==> src/rtl/button_conditioner.sv <==
// Button conditioner for five pushbuttons (L, R, U, D, C) clocked by a 200 Hz tick.
// Each raw input is synchronized, debounced by its own FSM, and turned into a
// debounced level plus a one-cycle strobe on press acceptance. Buttons enabled in
// REPEAT_MASK also strobe periodically while held.
//
// Parameters:
//   DEBOUNCE_TICKS  consecutive stable samples to accept a press or release
//   REPEAT_DELAY    cycles from press acceptance to the first auto-repeat strobe
//   REPEAT_RATE     cycles between subsequent auto-repeat strobes
//   REPEAT_MASK     per-button auto-repeat enable (bit map as btn_in)
// Ports:
//   clk_200    in   system tick clock, rising edge active
//   rst        in   asynchronous active-high reset
//   btn_in     in   [4:0] raw buttons: bit 0 L, 1 R, 2 U, 3 D, 4 C
//   btn_pulse  out  [4:0] registered one-cycle press / repeat strobes
//   btn_level  out  [4:0] registered debounced pressed level
//   any_pulse  out  registered OR of btn_pulse, same cycle
module button_conditioner #(
  parameter int unsigned DEBOUNCE_TICKS = 4,
  parameter int unsigned REPEAT_DELAY   = 100,
  parameter int unsigned REPEAT_RATE    = 20,
  parameter logic [4:0]  REPEAT_MASK    = 5'b01100
) (
  input  logic       clk_200,
  input  logic       rst,
  input  logic [4:0] btn_in,
  output logic [4:0] btn_pulse,
  output logic [4:0] btn_level,
  output logic       any_pulse
);

  localparam int unsigned NB   = 5;
  localparam int unsigned DT   = (DEBOUNCE_TICKS < 1) ? 1 : DEBOUNCE_TICKS;
  localparam int unsigned RD   = (REPEAT_DELAY < 1) ? 1 : REPEAT_DELAY;
  localparam int unsigned RR   = (REPEAT_RATE < 1) ? 1 : REPEAT_RATE;
  localparam int unsigned RMAX = (RD > RR) ? RD : RR;
  localparam int unsigned DW   = $clog2(DT + 1);
  localparam int unsigned RW   = $clog2(RMAX + 1);

  // Counter values at which the current sample completes the interval.
  localparam logic [DW-1:0] DB_LAST    = DW'(DT - 1);
  localparam logic [RW-1:0] DELAY_LAST = RW'(RD - 1);
  localparam logic [RW-1:0] RATE_LAST  = RW'(RR - 1);

  typedef enum logic [1:0] {
    IDLE,
    PRESS_DB,
    HELD,
    REL_DB
  } state_t;

  logic [NB-1:0] sync1;
  logic [NB-1:0] sync2;
  logic [NB-1:0] pulse_d;

  always_ff @(posedge clk_200 or posedge rst) begin
    if (rst) begin
      sync1 <= '0;
      sync2 <= '0;
    end else begin
      sync1 <= btn_in;
      sync2 <= sync1;
    end
  end

  for (genvar i = 0; i < NB; i++) begin : g_btn
    state_t        state;
    state_t        state_next;
    logic [DW-1:0] db_cnt;
    logic [DW-1:0] db_next;
    logic [RW-1:0] rpt_cnt;
    logic [RW-1:0] rpt_next;
    logic          armed;       // first repeat already issued; later ones use REPEAT_RATE
    logic          armed_next;
    logic          level;
    logic          level_next;
    logic          pulse;
    logic          pulse_next;
    logic          s;

    assign s = sync2[i];

    always_comb begin
      state_next = state;
      db_next    = db_cnt;
      rpt_next   = rpt_cnt;
      armed_next = armed;
      level_next = level;
      pulse_next = 1'b0;
      unique case (state)
        IDLE: begin
          if (s) begin
            if (DT == 1) begin
              state_next = HELD;
              level_next = 1'b1;
              pulse_next = 1'b1;
              rpt_next   = '0;
              armed_next = 1'b0;
            end else begin
              state_next = PRESS_DB;
              db_next    = DW'(1);
            end
          end
        end
        PRESS_DB: begin
          if (!s) begin
            state_next = IDLE;
          end else if (db_cnt >= DB_LAST) begin
            state_next = HELD;
            level_next = 1'b1;
            pulse_next = 1'b1;
            rpt_next   = '0;
            armed_next = 1'b0;
          end else begin
            db_next = db_cnt + DW'(1);
          end
        end
        HELD: begin
          if (!s) begin
            if (DT == 1) begin
              state_next = IDLE;
              level_next = 1'b0;
            end else begin
              state_next = REL_DB;
              db_next    = DW'(1);
            end
          end else if (REPEAT_MASK[i]) begin
            // Reload on every strobe so the counter never runs past its interval.
            if (rpt_cnt >= (armed ? RATE_LAST : DELAY_LAST)) begin
              pulse_next = 1'b1;
              rpt_next   = '0;
              armed_next = 1'b1;
            end else begin
              rpt_next = rpt_cnt + RW'(1);
            end
          end
        end
        REL_DB: begin
          if (s) begin
            // Release bounce: resume the hold with repeat timing restarted, no strobe.
            state_next = HELD;
            rpt_next   = '0;
            armed_next = 1'b0;
          end else if (db_cnt >= DB_LAST) begin
            state_next = IDLE;
            level_next = 1'b0;
          end else begin
            db_next = db_cnt + DW'(1);
          end
        end
        default: state_next = IDLE;
      endcase
    end

    always_ff @(posedge clk_200 or posedge rst) begin
      if (rst) begin
        state   <= IDLE;
        db_cnt  <= '0;
        rpt_cnt <= '0;
        armed   <= 1'b0;
        level   <= 1'b0;
        pulse   <= 1'b0;
      end else begin
        state   <= state_next;
        db_cnt  <= db_next;
        rpt_cnt <= rpt_next;
        armed   <= armed_next;
        level   <= level_next;
        pulse   <= pulse_next;
      end
    end

    assign btn_level[i] = level;
    assign btn_pulse[i] = pulse;
    assign pulse_d[i]   = pulse_next;
  end

  always_ff @(posedge clk_200 or posedge rst) begin
    if (rst) begin
      any_pulse <= 1'b0;
    end else begin
      any_pulse <= |pulse_d;
    end
  end

endmodule

==> config.mk <==
export PLATFORM = ihp-sg13g2
export DESIGN_NAME = button_conditioner
export DESIGN_NICKNAME = d
export VERILOG_FILES = /design/src/rtl/button_conditioner.sv
export SDC_FILE = /design/constraint.sdc
export NUM_CORES = 1
export LEC_CHECK = 0
export ABC_AREA = 0
export BUFFER_PORTS_ARGS = -buffer_cell sg13g2_buf_1
export CAP_MARGIN = 20
export CORE_AREA = 35 35 142 119
export CTS_CLUSTER_DIAMETER = 100
export DETAILED_ROUTE_END_ITERATION = 10
export DIE_AREA = 0 0 177 154
export GPL_ROUTABILITY_DRIVEN = 0
export PLACE_DENSITY = 0.79
export SLEW_MARGIN = 40
export SYNTH_ARGS = -nofsm -noshare
export SYNTH_HDL_FRONTEND = slang
export SYNTH_SLANG_ARGS = --single-unit
==> constraint.sdc <==
create_clock -name clk_200 -period 2.05 [get_ports clk_200]
set_input_delay 0.205 -clock clk_200 [delete_from_list [all_inputs] [get_ports clk_200]]
set_output_delay 0.205 -clock clk_200 [all_outputs]
set_load 0.03 [all_outputs]
# [After elaboration in Yosys (flattened, before gate mapping)]
# Index checks and enable logic that the tools add are counted.
[classes] n_mux=133 reduce_logical=32 n_eq_ne=61 n_addsub=7 order_cmp=7
[op_table] op="2-to-1 mux 7 bit" n=12
[op_table] op="2-to-1 mux 3 bit" n=25
[op_table] op="!= test 2 bit, second input constant" n=36
[op_table] op="2-to-1 mux 2 bit" n=30
[op_table] op="one-hot mux 3 bit (4 select lines)" n=5
[op_table] op="2-to-1 mux 1 bit" n=45
[op_table] op="one-hot mux 7 bit (3 select lines)" n=2
[op_table] op="one-hot mux 2 bit (4 select lines)" n=5
[op_table] op="AND reduction 4 bit" n=10
[op_table] op="AND reduction 5 bit" n=7
[op_table] op="!= test 3 bit, second input constant" n=10
[op_table] op="equality test 2 bit, second input constant" n=10
[op_table] op="adder 3 x 1 -> 3 bit, second input constant" n=5
[op_table] op="greater-or-equal comparator 3 x 2 -> 1 bit, second input constant" n=5
[op_table] op="adder 7 x 1 -> 7 bit, second input constant" n=2
[op_table] op="greater-or-equal comparator 7 bit" n=2
[op_table] op="one-hot mux 1 bit (2 select lines)" n=7
[op_table] op="AND reduction 6 bit" n=2
[op_table] op="equality test 2 x 1 -> 1 bit, second input constant" n=5
[op_table] op="zero test 2 bit" n=5
[op_table] op="nonzero test 2 bit" n=5
[op_table] op="one-hot mux 1 bit (3 select lines)" n=2
[op_table] op="nonzero test 3 bit" n=2
[op_table] op="OR reduction 5 bit" n=1
[word_totals] regBits=62 wordCells=267 in_bits=7

# [Longest topological paths before layout]
# Gate-level depths: netlist (run 1).
[logic_depth] depth_word=6 mapped_depth=6 mapped_depth_nobuf=5

# [Worst setup path after synthesis (run 1)]
# Ideal clock, no wire load.
[synth_path] kind="register to register" start="register g_btn[2].state[1]" end="register g_btn[2].rpt_cnt[6]" arrival_time_ns=0.760 synth_period_minus_slack_ns=0.885 path_buffers=1 stages_incl_launch_ff=7 setup_slack_ns=1.165 required_time_ns=1.924 cell_sequence="dfrbpq_1 -> buf_8 -> o21ai_1 -> a21oi_2 -> and3_1 -> nand3_1 -> a21oi_1"
[synth_between] elab_chain_len=3 elab_cells_between_ends=10
[synth_lines] element="start: declaration" line="67" text="state_t state;"
[synth_lines] element="start signal: assignment" line="164" text="state <= state_next;"
[synth_lines] element="equality test 2 x 1 -> 1 bit or equality test 2 bit (tied branches)" line="90" text="unique case (state)"
[synth_lines] element="!= test 2 bit (no line) or nonzero test 3 bit (tied branches)"
[synth_lines] element="AND reduction 5 bit (no line)"
[synth_lines] element="end signal: assignment" line="166" text="rpt_cnt <= rpt_next;"
[synth_lines] element="end: declaration" line="71" text="logic [RW-1:0] rpt_cnt;"
# Parallel ways exist; a longest one is shown, timed or not.
# A chain may end at the register's enable or synchronous reset.

# [Final worst setup path (run 1)]
[layout_path] start="register g_btn[3].state[1]" end="register g_btn[3].rpt_cnt[3]"
[layout_between] elab_chain_len=3 elab_cells_between_ends=10
[layout_lines] element="start: declaration" line="67"
[layout_lines] element="start signal: assignment" line="164"
[layout_lines] element="equality test 2 x 1 -> 1 bit or equality test 2 bit (tied branches)" line="90"
[layout_lines] element="!= test 2 bit (no line) or nonzero test 3 bit (tied branches)"
[layout_lines] element="AND reduction 5 bit (no line)"
[layout_lines] element="end signal: assignment" line="166"
[layout_lines] element="end: declaration" line="71"
# Parallel ways exist; a longest one is shown, timed or not.

==> results of run 1 <==
## worst paths after layout
kind                              startpoint                  end  depth (start not counted)
setup / recovery           g_btn[3].state[1]  g_btn[3].rpt_cnt[3]                          6
hold / removal                      sync1[0]             sync2[0]                          0
setup reg to reg           g_btn[3].state[1]  g_btn[3].rpt_cnt[3]                          6
hold reg to reg                     sync1[0]             sync2[0]                          0
max in group asynchronous                rst    g_btn[1].state[0]                          5
min in group asynchronous                rst             sync2[3]                          2
## flip-flops by register name, summed over array words and instances (netlist names)
name / flops
any_pulse: 1
g_btn.armed: 2
g_btn.rpt_cnt: 14
g_btn.state: 10
g_btn.db_cnt: 15
sync2: 5
g_btn.pulse: 5
sync1: 5
g_btn.level: 5
## routing by layer
layer | vias to the layer above | GRT usage (%)
Metal5 | - | 0
Metal3 | 23 | 5.63
Metal4 | 0 | 0
Metal2 | 739 | 7.63
Metal1 | 968 | -
## metrics by stage
stage	power, mW	utilization [%]	hold WS (ns)	std cells	cell area (um2)
floorplan	2.87	-	0.184	255	4870
global placement	2.97	58.6	0.185	271	4960
detailed placement	3.00	58.6	0.184	271	4960
CTS	3.92	64.3	0.192	295	5440
global route	4.06	64.3	0.195	295	5440
finish	3.88	64.3	0.191	295	5440
## power by group
group | switching [mW] | internal, mW
logic | 0.414 | 0.322
registers | 0.175 | 2.08
clock network | 0.310 | 0.588
## synthesized netlist by cell type
library cell / count / area share [%]
dfrbpq_1: 62 / 62
nor2_1: 39 / 5.8
nand2_1: 19 / 2.8
inv_1: 18 / 2.0
a21oi_1: 17 / 3.2
o21ai_1: 14 / 2.6
buf_1: 10 / 1.5
nor2b_1: 10 / 1.9
xnor2_1: 10 / 3.0
mux2_1: 8 / 3.0
nor3_1: 7 / 1.3
xor2_1: 7 / 2.1
nand3_1: 5 / 0.93
a21oi_2: 4 / 1.2
a22oi_1: 4 / 0.89
nand2b_1: 4 / 0.75
nand4_1: 4 / 0.89
and2_1: 3 / 0.56
a21o_1: 2 / 0.52
buf_8: 2 / 0.97
and3_1: 1 / 0.26
and4_1: 1 / 0.30
mux2_2: 1 / 0.41
nand3b_1: 1 / 0.26
nor3_2: 1 / 0.34
nor4_1: 1 / 0.22
## critical path, delay by kind of cell, from the launching register on
family,cells,cell delay (ns)
flops,1,0.20
simple gates,2,0.22
compound gates,2,0.26
xor+xnor,1,0.12
buf+inv,1,0.16
## cell type report
cell class / count / area share (%)
flip-flops and latches: 62 / 55.8
inverters: 18 / 1.80
repair buffers: 33 / 5.30
multi-input cells: 163 / 29.7
clock inverters: 2 / 0.200
clock buffers: 17 / 7.20
## cells by family (layout without fill, tap and decap cells)
family	after synthesis	count (layout)	share of synthesized area, %
buf+inv	30	70	4.47
compound gates	41	41	8.38
flops	62	62	62.4
xor+xnor	17	17	5.07
mux	9	9	3.39
simple gates	96	96	16.3
## timing repair
item | CTS | global route
hold buffers | 5 | 0
setup endpoints to repair | 0 | 0
setup buffers | 0 | 0
endpoints found under the hold margin | 5 | 0
==> results by group, run 1 <==
Route
  – Detailed Route WL: 6280 um
  – Uppermost routed layer: Metal4
  – Drt first pass iters: 4
  – Remaining number of nets flagged by the antenna check after routing: 0
  – Initial DRC count: 59
  – Metal4 wire len: 136 um
  – Remaining DRCs: 0
  – Metal3 Wirelength: 2850 um
  – Detail-routed net length per standard cell: 21.3 um
  – Sum of routed wire segments on Metal2: 3290 um
  – Ratio of routed vias to standard cells: 5.86
  – Vias after detailed routing: 1730

Synthesis
  – Gate count of the mapped netlist: 255
  – Synth warnings: 1
  – Sequential cell area fraction in the yosys report: 62.4%
  – Number of different library cells in the post-synthesis netlist: 26
  – Mapped Avg Cell Area: 19.1 um2
  – Net count after synthesis: 262
  – Synth Cell Area: 4870 um2
  – Register bit count reported by yosys: 62

STA
  – Final number of hold-violating endpoints: 0
  – Slew HR: 90.3%
  – Part of the cycle the worst path needs: 53.2%
  – Unrepaired setup endpoints after global routing: false
  – Post-route setup TNS: 0 ns
  – Maximum clock frequency: 0.916 GHz
  – Final Max Slew Viols: 0
  – Number of max-fanout violations in the final report: 1
  – Fin worst setup slack: 0.959 ns
  – # setup viols final: 0
  – Clock Skew: 0.00228 ns
  – Worst-margin pin slew: 0.242 ns
  – Minimum clock period after layout: 1.09 ns

Pwr
  – Power density of the placed cells: 714 nW/um2
  – Worst ir drop on vdd: 10200 uV
  – Static leakage: 224 nW

GRT
  – Vias in the first global route: 1810
  – Largest net degree at the start of global routing: 17
  – Overflow after GRT: 0
  – Antenna violations before repair: 0
  – Wire length of the first global-routing pass: 10200 um
  – Overall global routing resource usage: 3.27%

Run
  – Count of maximum capacitance violations: 0

Place
  – Worst setup slack before clock tree synthesis: 0.972 ns
  – IO Port Bufs: 17
  – Detailed Place HPWL: 4710 um

Floorplanning
  – Number of well taps: 0
  – Vert. Die Dim: 154 um
  – Std cell rows: 21
  – Floorplan core area: 8460 um2
  – Die width: 177 um
  – Starting density of the core: 57.6%
  – Count of boundary I/O pins: 18
  – Die Footprint: 27300 um2

Finish
  – Most common cell after layout, fill and taps aside: dfrbpq_1
  – Antenna diode count: 0
  – Layout overhead on the synthesized area: 11.7%
  – Sequential cell area: 3040 um2
  – Fill cells: 397
  – Share of cells above drive strength 1: 8.47%
  – Area taken by multi-input logic gates: 1610 um2
  – Post-layout nets: 302
  – Most frequent cells in the layout: dfrbpq_1 (62), nor2_1 (39), buf_1 (26)

Worst setup path
  – Type of the setup path with the least slack: flip-flop to flip-flop
  – Category of the worst setup path launch point: flip-flop
  – Required time at the endpoint of the critical path: 2.25 ns
  – Cell with the biggest individual delay on the critical path: dfrbpq_1
  – Crit-path max FO: 6
  – Stage delay of the slowest cell on the critical path: 0.20 ns
  – Critical path, cell by cell: buf_1 -> o21ai_1 -> a21oi_2 -> nand4_1 -> xor2_1 -> nor2_1
  – Endpoint type of the worst setup path: flip-flop
  – Register-to-Register Setup Slack: 0.96 ns
  – Worst endpoint data arrival time: 1.29 ns

Clock network
  – Root buffer cell: buf_4
  – Clk slew on worst S/H paths: 0.03 ns
  – Sinks on the clock net: 62
  – Post-CTS resize count: 0
  – Maximum number of buffers from clock root to sink: 2
  – CTS tree: built
  – Maximum level of the CTS H-tree: 4
  – Latest clock arrival within the worst-skew pair: 0.32 ns
  – CTS buffer count: 17

Outcome
  – Failing checks: max-fanout violations
  – Run status: complete, but fails checks

Worst hold path
  – Type of the most critical hold path: flip-flop to flip-flop
No activity file was read; power rests on OpenSTA's default activity.
==> inputs of run 2 (changes only) <==
Clock period 2.05 ns to 1.09 ns, I/O delays scaled along.
==> run 2 against run 1 <==
Net effect: the run still ends with max-fanout violations unresolved; clock power increased by 89%; die area unchanged; clock skew increased by 0.00052 ns; maximum frequency increased by 13%; cell area increased by 0.70%; critical endpoint is now g_btn[2].rpt_cnt[6]; critical path type unchanged.
==> results by group, run 2 (synthesis results as in run 1) <==
Floorplanning
  – Die width: 177 um (unchanged)
  – Count of boundary I/O pins: 18 (unchanged)
  – Starting density of the core: 57.6% (unchanged)
  – Floorplan core area: 8460 um2 (unchanged)
  – Std cell rows: 21 (unchanged)
  – Die Footprint: 27300 um2 (unchanged)
  – Vert. Die Dim: 154 um (unchanged)
  – Number of well taps: 0 (unchanged)

Outcome
  – Run status: complete, but fails checks
  – Failing checks: max-fanout violations

STA
  – Final number of hold-violating endpoints: 0 (unchanged)
  – Clock Skew: 0.00280 ns (+0.000519 ns)
  – Number of max-fanout violations in the final report: 1 (unchanged)
  – Minimum clock period after layout: 0.968 ns (-0.123 ns)
  – Unrepaired setup endpoints after global routing: false
  – Maximum clock frequency: 1.03 GHz (+13%)
  – Post-route setup TNS: 0 ns (unchanged)
  – Part of the cycle the worst path needs: 88.8% (+36 points)
  – Final Max Slew Viols: 0 (unchanged)
  – # setup viols final: 0 (unchanged)
  – Slew HR: 91.4% (+1.0 points)
  – Worst-margin pin slew: 0.216 ns (-0.0261 ns)

Pwr
  – Clock Power Share: 23.1% (about the same)
  – Net switching power of the design: 1.73 mW (+92%)
  – Portion of total power attributed to sequential cells: 57.7% (-0.2 points)
  – Power density of the placed cells: 1340 nW/um2 (+88%)
  – Worst ir drop on vdd: 13500 uV (+33%)
  – Static leakage: 221 nW (-1.4%)
  – Part of the power in combinational logic: 19.3% (+0.4 points)
  – Internal power: 5.62 mW (+88%)
  – Switching part of the total power: 23.5% (+0.36 points)

Route
  – Ratio of routed vias to standard cells: 6.00 (+2.4%)
  – Detailed Route WL: 6750 um (+7.6%)
  – Metal3 Wirelength: 3080 um (+8.1%)
  – Metal4 wire len: 107 um (-21%)
  – Vias after detailed routing: 1789 (+3.4%)
  – Drt first pass iters: 4 (unchanged)
  – Remaining DRCs: 0 (unchanged)
  – Sum of routed wire segments on Metal2: 3570 um (+8.3%)
  – Remaining number of nets flagged by the antenna check after routing: 0 (unchanged)
  – Detail-routed net length per standard cell: 22.7 um (+6.5%)
  – Initial DRC count: 95 (+61%)

Worst setup path
  – Cell with the biggest individual delay on the critical path: dfrbpq_1
  – Worst endpoint data arrival time: 1.16 ns (-0.13 ns)
  – Crit-path max FO: 8 (+2)
  – Required time at the endpoint of the critical path: 1.29 ns (-0.96 ns)
  – Stage delay of the slowest cell on the critical path: 0.23 ns (+0.03 ns)
  – Buffers plus inverters on the worst setup path: 0 (-1)
  – Type of the setup path with the least slack: flip-flop to flip-flop
  – Category of the worst setup path launch point: flip-flop
  – Critical path, cell by cell: o21ai_1 -> a21oi_2 -> and3_1 -> nand3_1 -> a21oi_1
  – Endpoint type of the worst setup path: flip-flop
  – Family with the most delay on the worst path: compound AO/OA/AOI/OAI gates

Clock network
  – Sinks on the clock net: 62 (unchanged)
  – Clk slew on worst S/H paths: 0.03 ns (about the same)
  – Post-CTS resize count: 0 (unchanged)
  – Maximum level of the CTS H-tree: 4 (unchanged)
  – Quantity of hold-fixing buffers added after cts: 5 (unchanged)
  – Latest clock arrival within the worst-skew pair: 0.32 ns (about the same)
  – CTS tree: built
  – Setup fix buffers added after clock tree synthesis: 0 (unchanged)
  – Maximum number of buffers from clock root to sink: 2 (unchanged)
  – CTS buffer count: 17 (unchanged)
  – Root buffer cell: buf_4

GRT
  – Vias in the first global route: 1841 (+1.7%)
  – Overall global routing resource usage: 3.45% (+0.18 points)
  – Wire length of the first global-routing pass: 10700 um (+5.2%)
  – Overflow after GRT: 0 (unchanged)
  – Largest net degree at the start of global routing: 17 (unchanged)
  – Antenna violations before repair: 0 (unchanged)

Finish
  – Most common cell after layout, fill and taps aside: dfrbpq_1
  – Layout overhead on the synthesized area: 12.5%
  – Flip-flop count of the largest register after layout: 15 (unchanged)
  – Non-Filler Cell Area, Final: 5480 um2 (+0.70%)
  – Post-layout nets: 305 (+0.99%)
  – Post-Layout Cell Count: 298 (+1.0%)
  – Reg with most FFs: g_btn.db_cnt
  – Core utilization of the finished layout: 64.8% (+0.45 points)
  – Top Registers: g_btn.db_cnt (15), g_btn.rpt_cnt (14), g_btn.state (10)
  – Antenna diode count: 0 (unchanged)
  – Most frequent cells in the layout: dfrbpq_1 (62), nor2_1 (39), buf_1 (29)
  – Share of cells above drive strength 1: 8.72% (+0.25 points)

Worst hold path
  – Type of the most critical hold path: input port to async pin

Run
  – Count of maximum capacitance violations: 0 (unchanged)

Place
  – IO Port Bufs: 17 (unchanged)
  – Area after DPL: 5000 um2 (+0.77%)
  – Placed instance count: 274 (+1.1%)
  – Detailed Place HPWL: 5050 um (+7.1%)
## run 2: cell count changes in the layout (fill, tap and decap cells not counted), sizes merged
cell / before / now
buf: 45 / 48
## run 2: metal layers
| metal | share of wire (%) | track usage, % | vias up |
|---|---|---|---|
| Metal5 | 0 | 0 | - |
| Metal4 | 1.6 | 0 | 0 |
| Metal3 | 46 | 5.85 | 19 |
| Metal2 | 53 | 8.17 | 798 |
| Metal1 | - | - | 972 |
## run 2: power groups by stage
stage / sequential (mW) / combinational (mW) / clock, mW
after floorplan: 4.17 / 1.22 / 0
after global placement: 4.24 / 1.35 / 0
after detailed placement: 4.27 / 1.41 / 0
after CTS: 4.24 / 1.43 / 1.73
after global routing: 4.30 / 1.58 / 1.81
final: 4.24 / 1.42 / 1.70
## run 2: stage by stage
step	power (mW)	hold WS (ns)	setup slack, ns
2_1_floorplan	5.39	0.141	0.205
3_3_place_gp	5.59	0.185	0.169
3_5_place_dp	5.67	0.184	0.146
4_1_cts	7.41	0.0462	0.125
5_1_grt	7.69	0.0489	0.0288
6_report	7.35	0.0489	0.122
## run 2: cell type report
class | count | area (um2)
Fill cell | 404 | 2980
Clock inverter | 2 | 10.9
Inverter | 18 | 99.8
Clock buffer | 17 | 392
Timing Repair Buffer | 36 | 325
Sequential cell | 62 | 3040
Multi-Input combinational cell | 163 | 1610
## run 2: final timing paths
kind,slack [ns],end,start,depth (start not counted)
setup reg to reg,0.12,g_btn[2].rpt_cnt[6],g_btn[2].state[1],5
max in group asynchronous,0.70,sync1[0],rst,4
hold / removal,0.05,sync2[4],rst,2
hold reg to reg,0.19,sync2[3],sync1[3],0
setup / recovery,0.12,g_btn[2].rpt_cnt[6],g_btn[2].state[1],5
min in group clk_200,0.19,sync2[3],sync1[3],0
==> inputs of run 3 (changes only) <==
Settings changed: ABC_AREA 0 to 1, SLEW_MARGIN 40 to 20.
==> run 3 against run 2 <==
Net effect: the flow still finishes with violations (max-fanout violations); critical endpoint is now any_pulse; total power is 1.0% higher; clock power barely moved; largest cell class unchanged; non-clock buffer count is 4 lower; utilization rose by 0.17 points; worst setup slack better by 0.028 ns; hold slack improved by 0.013 ns; critical path depth is 3 higher.
==> results by group, run 3 <==
Place
  – IO Port Bufs: 17 (unchanged)
  – Worst setup slack before clock tree synthesis: 0.155 ns (+0.00961 ns)
  – Placed instance count: 305 (+11%)
  – Detailed Place HPWL: 4970 um (-1.5%)
  – Area after DPL: 5010 um2 (+0.29%)

Clock network
  – Setup fix buffers added after clock tree synthesis: 0 (unchanged)
  – Maximum number of buffers from clock root to sink: 2 (unchanged)
  – Sinks on the clock net: 62 (unchanged)
  – CTS tree: built
  – Maximum level of the CTS H-tree: 4 (unchanged)
  – Clk slew on worst S/H paths: 0.03 ns (about the same)
  – CTS buffer count: 17 (unchanged)
  – Latest clock arrival within the worst-skew pair: 0.33 ns (about the same)
  – Root buffer cell: buf_4

Synthesis
  – Share of the synthesized netlist area taken by xor and xnor gates: 1.79% (-3.3 points)
  – Multiplexer share of the synthesized area: 0.746% (-2.6 points)
  – Gate count of the mapped netlist: 288 (+13%)
  – Fraction of synthesized cell area taken by the top area cell type: 62.4% (+0.069 points)
  – Sequential cell area fraction in the yosys report: 62.4% (+0.069 points)
  – Dominant cell by count in the synthesized netlist: dfrbpq_1
  – Synth warnings: 1 (unchanged)
  – Biggest area contributors in the synthesized netlist: dfrbpq_1 (62%), nand2_1 (6.9%), nor2_1 (6.0%)
  – Leading post-synthesis cells by instance count: dfrbpq_1 (62), nand2_1 (46), inv_1 (42), nor2_1 (40), a21oi_1 (25)
  – Simple-gate share of the synthesized area: 19.9% (+3.6 points)
  – Largest family of logic cells by synthesized area: simple AND/OR/NAND/NOR gates
  – Register bit count reported by yosys: 62 (unchanged)
  – Net count after synthesis: 295 (+13%)
  – Compound-Gate Fraction of Synth Area: 8.20% (-0.18 points)
  – Number of different library cells in the post-synthesis netlist: 24 (-7.7%)
  – Mapped Avg Cell Area: 16.9 um2 (-12%)
  – Synth Cell Area: 4860 um2 (-0.11%)
  – Most instantiated flip-flop cell in the synthesis netlist: dfrbpq_1
  – Most area-hungry cell type in the Yosys netlist: dfrbpq_1

Finish
  – Non-Filler Cell Area, Final: 5490 um2 (+0.26%)
  – Core utilization of the finished layout: 65.0% (+0.17 points)
  – Antenna diode count: 0 (unchanged)
  – Most frequent cells in the layout: dfrbpq_1 (62), nand2_1 (46), inv_1 (43)
  – Most common cell after layout, fill and taps aside: dfrbpq_1
  – Layout overhead on the synthesized area: 12.9%
  – Post-layout nets: 336 (+10%)
  – Flip-flop count of the largest register after layout: 15 (unchanged)
  – Top Registers: g_btn.db_cnt (15), g_btn.rpt_cnt (14), g_btn.state (10)
  – Reg with most FFs: g_btn.db_cnt
  – Share of cells above drive strength 1: 11.6% (+2.8 points)
  – Post-Layout Cell Count: 329 (+10%)

GRT
  – Antenna violations before repair: 0 (unchanged)
  – Overflow after GRT: 0 (unchanged)
  – Overall global routing resource usage: 3.48% (+0.036 points)
  – Largest net degree at the start of global routing: 17 (unchanged)
  – Vias in the first global route: 1873 (+1.7%)
  – Wire length of the first global-routing pass: 10600 um (-0.67%)

STA
  – Fin worst setup slack: 0.150 ns (+0.0285 ns)
  – Minimum clock period after layout: 0.940 ns (-0.0285 ns)
  – Unrepaired setup endpoints after global routing: false
  – Post-route setup TNS: 0 ns (unchanged)
  – # setup viols final: 0 (unchanged)
  – Number of max-fanout violations in the final report: 1 (unchanged)
  – Final number of hold-violating endpoints: 0 (unchanged)
  – Slew HR: 90.5% (-0.90 points)
  – Clock Skew: 0.00402 ns (+0.00122 ns)
  – Part of the cycle the worst path needs: 86.2% (-2.6 points)
  – Maximum clock frequency: 1.06 GHz (+3.0%)
  – Worst-margin pin slew: 0.239 ns (+0.0226 ns)
  – Final Max Slew Viols: 0 (unchanged)

Worst setup path
  – Category of the worst setup path launch point: flip-flop
  – Type of the setup path with the least slack: flip-flop to flip-flop
  – Required time at the endpoint of the critical path: 1.30 ns (about the same)
  – Worst endpoint data arrival time: 1.15 ns (about the same)
  – Endpoint type of the worst setup path: flip-flop
  – Crit-path max FO: 5 (-3)
  – Register-to-Register Setup Slack: 0.15 ns (+0.03 ns)

Route
  – Drt first pass iters: 4 (unchanged)
  – Remaining DRCs: 0 (unchanged)
  – Ratio of routed vias to standard cells: 5.66 (-5.7%)
  – Detailed Route WL: 6630 um (-1.8%)
  – Vias after detailed routing: 1862 (+4.1%)
  – Remaining number of nets flagged by the antenna check after routing: 0 (unchanged)
  – Detail-routed net length per standard cell: 20.1 um (-11%)
  – Initial DRC count: 92 (-3.2%)

Pwr
  – Static leakage: 221 nW (+0.19%)
  – Worst ir drop on vdd: 10800 uV (-20%)
  – Power density of the placed cells: 1350 nW/um2 (+0.76%)

Floorplanning
  – Vert. Die Dim: 154 um (unchanged)
  – Number of well taps: 0 (unchanged)
  – Floorplan core area: 8460 um2 (unchanged)
  – Starting density of the core: 57.5% (-0.064 points)
  – Count of boundary I/O pins: 18 (unchanged)
  – Std cell rows: 21 (unchanged)
  – Die Footprint: 27300 um2 (unchanged)
  – Die width: 177 um (unchanged)

Outcome
  – Run status: complete, but fails checks
  – Failing checks: max-fanout violations

Run
  – Count of maximum capacitance violations: 0 (unchanged)

Worst hold path
  – Type of the most critical hold path: input port to async pin
-- run 3: cell families (layout without fill, tap and decap cells) --
| group | Yosys count | in the layout |
|---|---|---|
| AOI/OAI and AO/OA | 41 | 41 |
| xor gates and xnor gates | 6 | 6 |
| buffers and inverters | 56 | 97 |
| DFF | 62 | 62 |
| muxes | 2 | 2 |
| and+or+nand+nor | 121 | 121 |
-- run 3: repair_timing --
| item | in CTS | in global routing |
|---|---|---|
| hold buffers | 5 | 0 |
| resized for setup | 0 | 0 |
| hold endpoints to repair | 5 | 0 |
-- run 3: layer usage --
metal	global-route usage, %	share of wire, %	routed length [um]
Metal5	0	0.12	8
Metal4	0	2.1	141
Metal3	5.91	44	2900
Metal2	8.25	54	3580
-- run 3: cell type report --
class | instances | area, um2
flip-flops and latches | 62 | 3040
fillers | 406 | 2960
multi-input cells | 170 | 1490
clock buffers | 17 | 392
repair buffers | 32 | 298
inverters | 46 | 267
clock inverters | 2 | 10.9
-- run 3: power breakdown --
group	internal, mW	total [mW]	switching, mW
clock network	1.11	1.70	0.597
registers	4.00	4.26	0.261
logic	0.530	1.46	0.930
total	5.64	7.43	1.79
-- run 3: worst max-delay path, stage by stage (launching register included) --
cell and delay, ns:
dfrbpq_1 0.19, nand2_1 0.06, nand2_1 0.05, nand2_2 0.09, nand2_1 0.08, nand2_1 0.10
nor2_1 0.10, nand2_1 0.10, nand3_1 0.05
-- run 3: metrics by stage --
stage / hold WS, ns / power [mW]
global route: 0.0472 / 7.80
finish: 0.0618 / 7.43
floorplan: 0.141 / 5.41
global placement: 0.184 / 5.69
CTS: 0.0501 / 7.47
detailed placement: 0.185 / 5.74
-- run 3: path summary, 6_finish.rpt --
path                                          from                 end  depth (start not counted)
min in group clk_200                      sync1[3]            sync2[3]                          0
worst min register to register            sync1[3]            sync2[3]                          0
worst max register to register  g_btn[3].db_cnt[0]           any_pulse                          8
worst min-delay path                           rst      g_btn[1].pulse                          2
worst max-delay path            g_btn[3].db_cnt[0]           any_pulse                          8
max in group asynchronous                      rst  g_btn[3].db_cnt[2]                          4
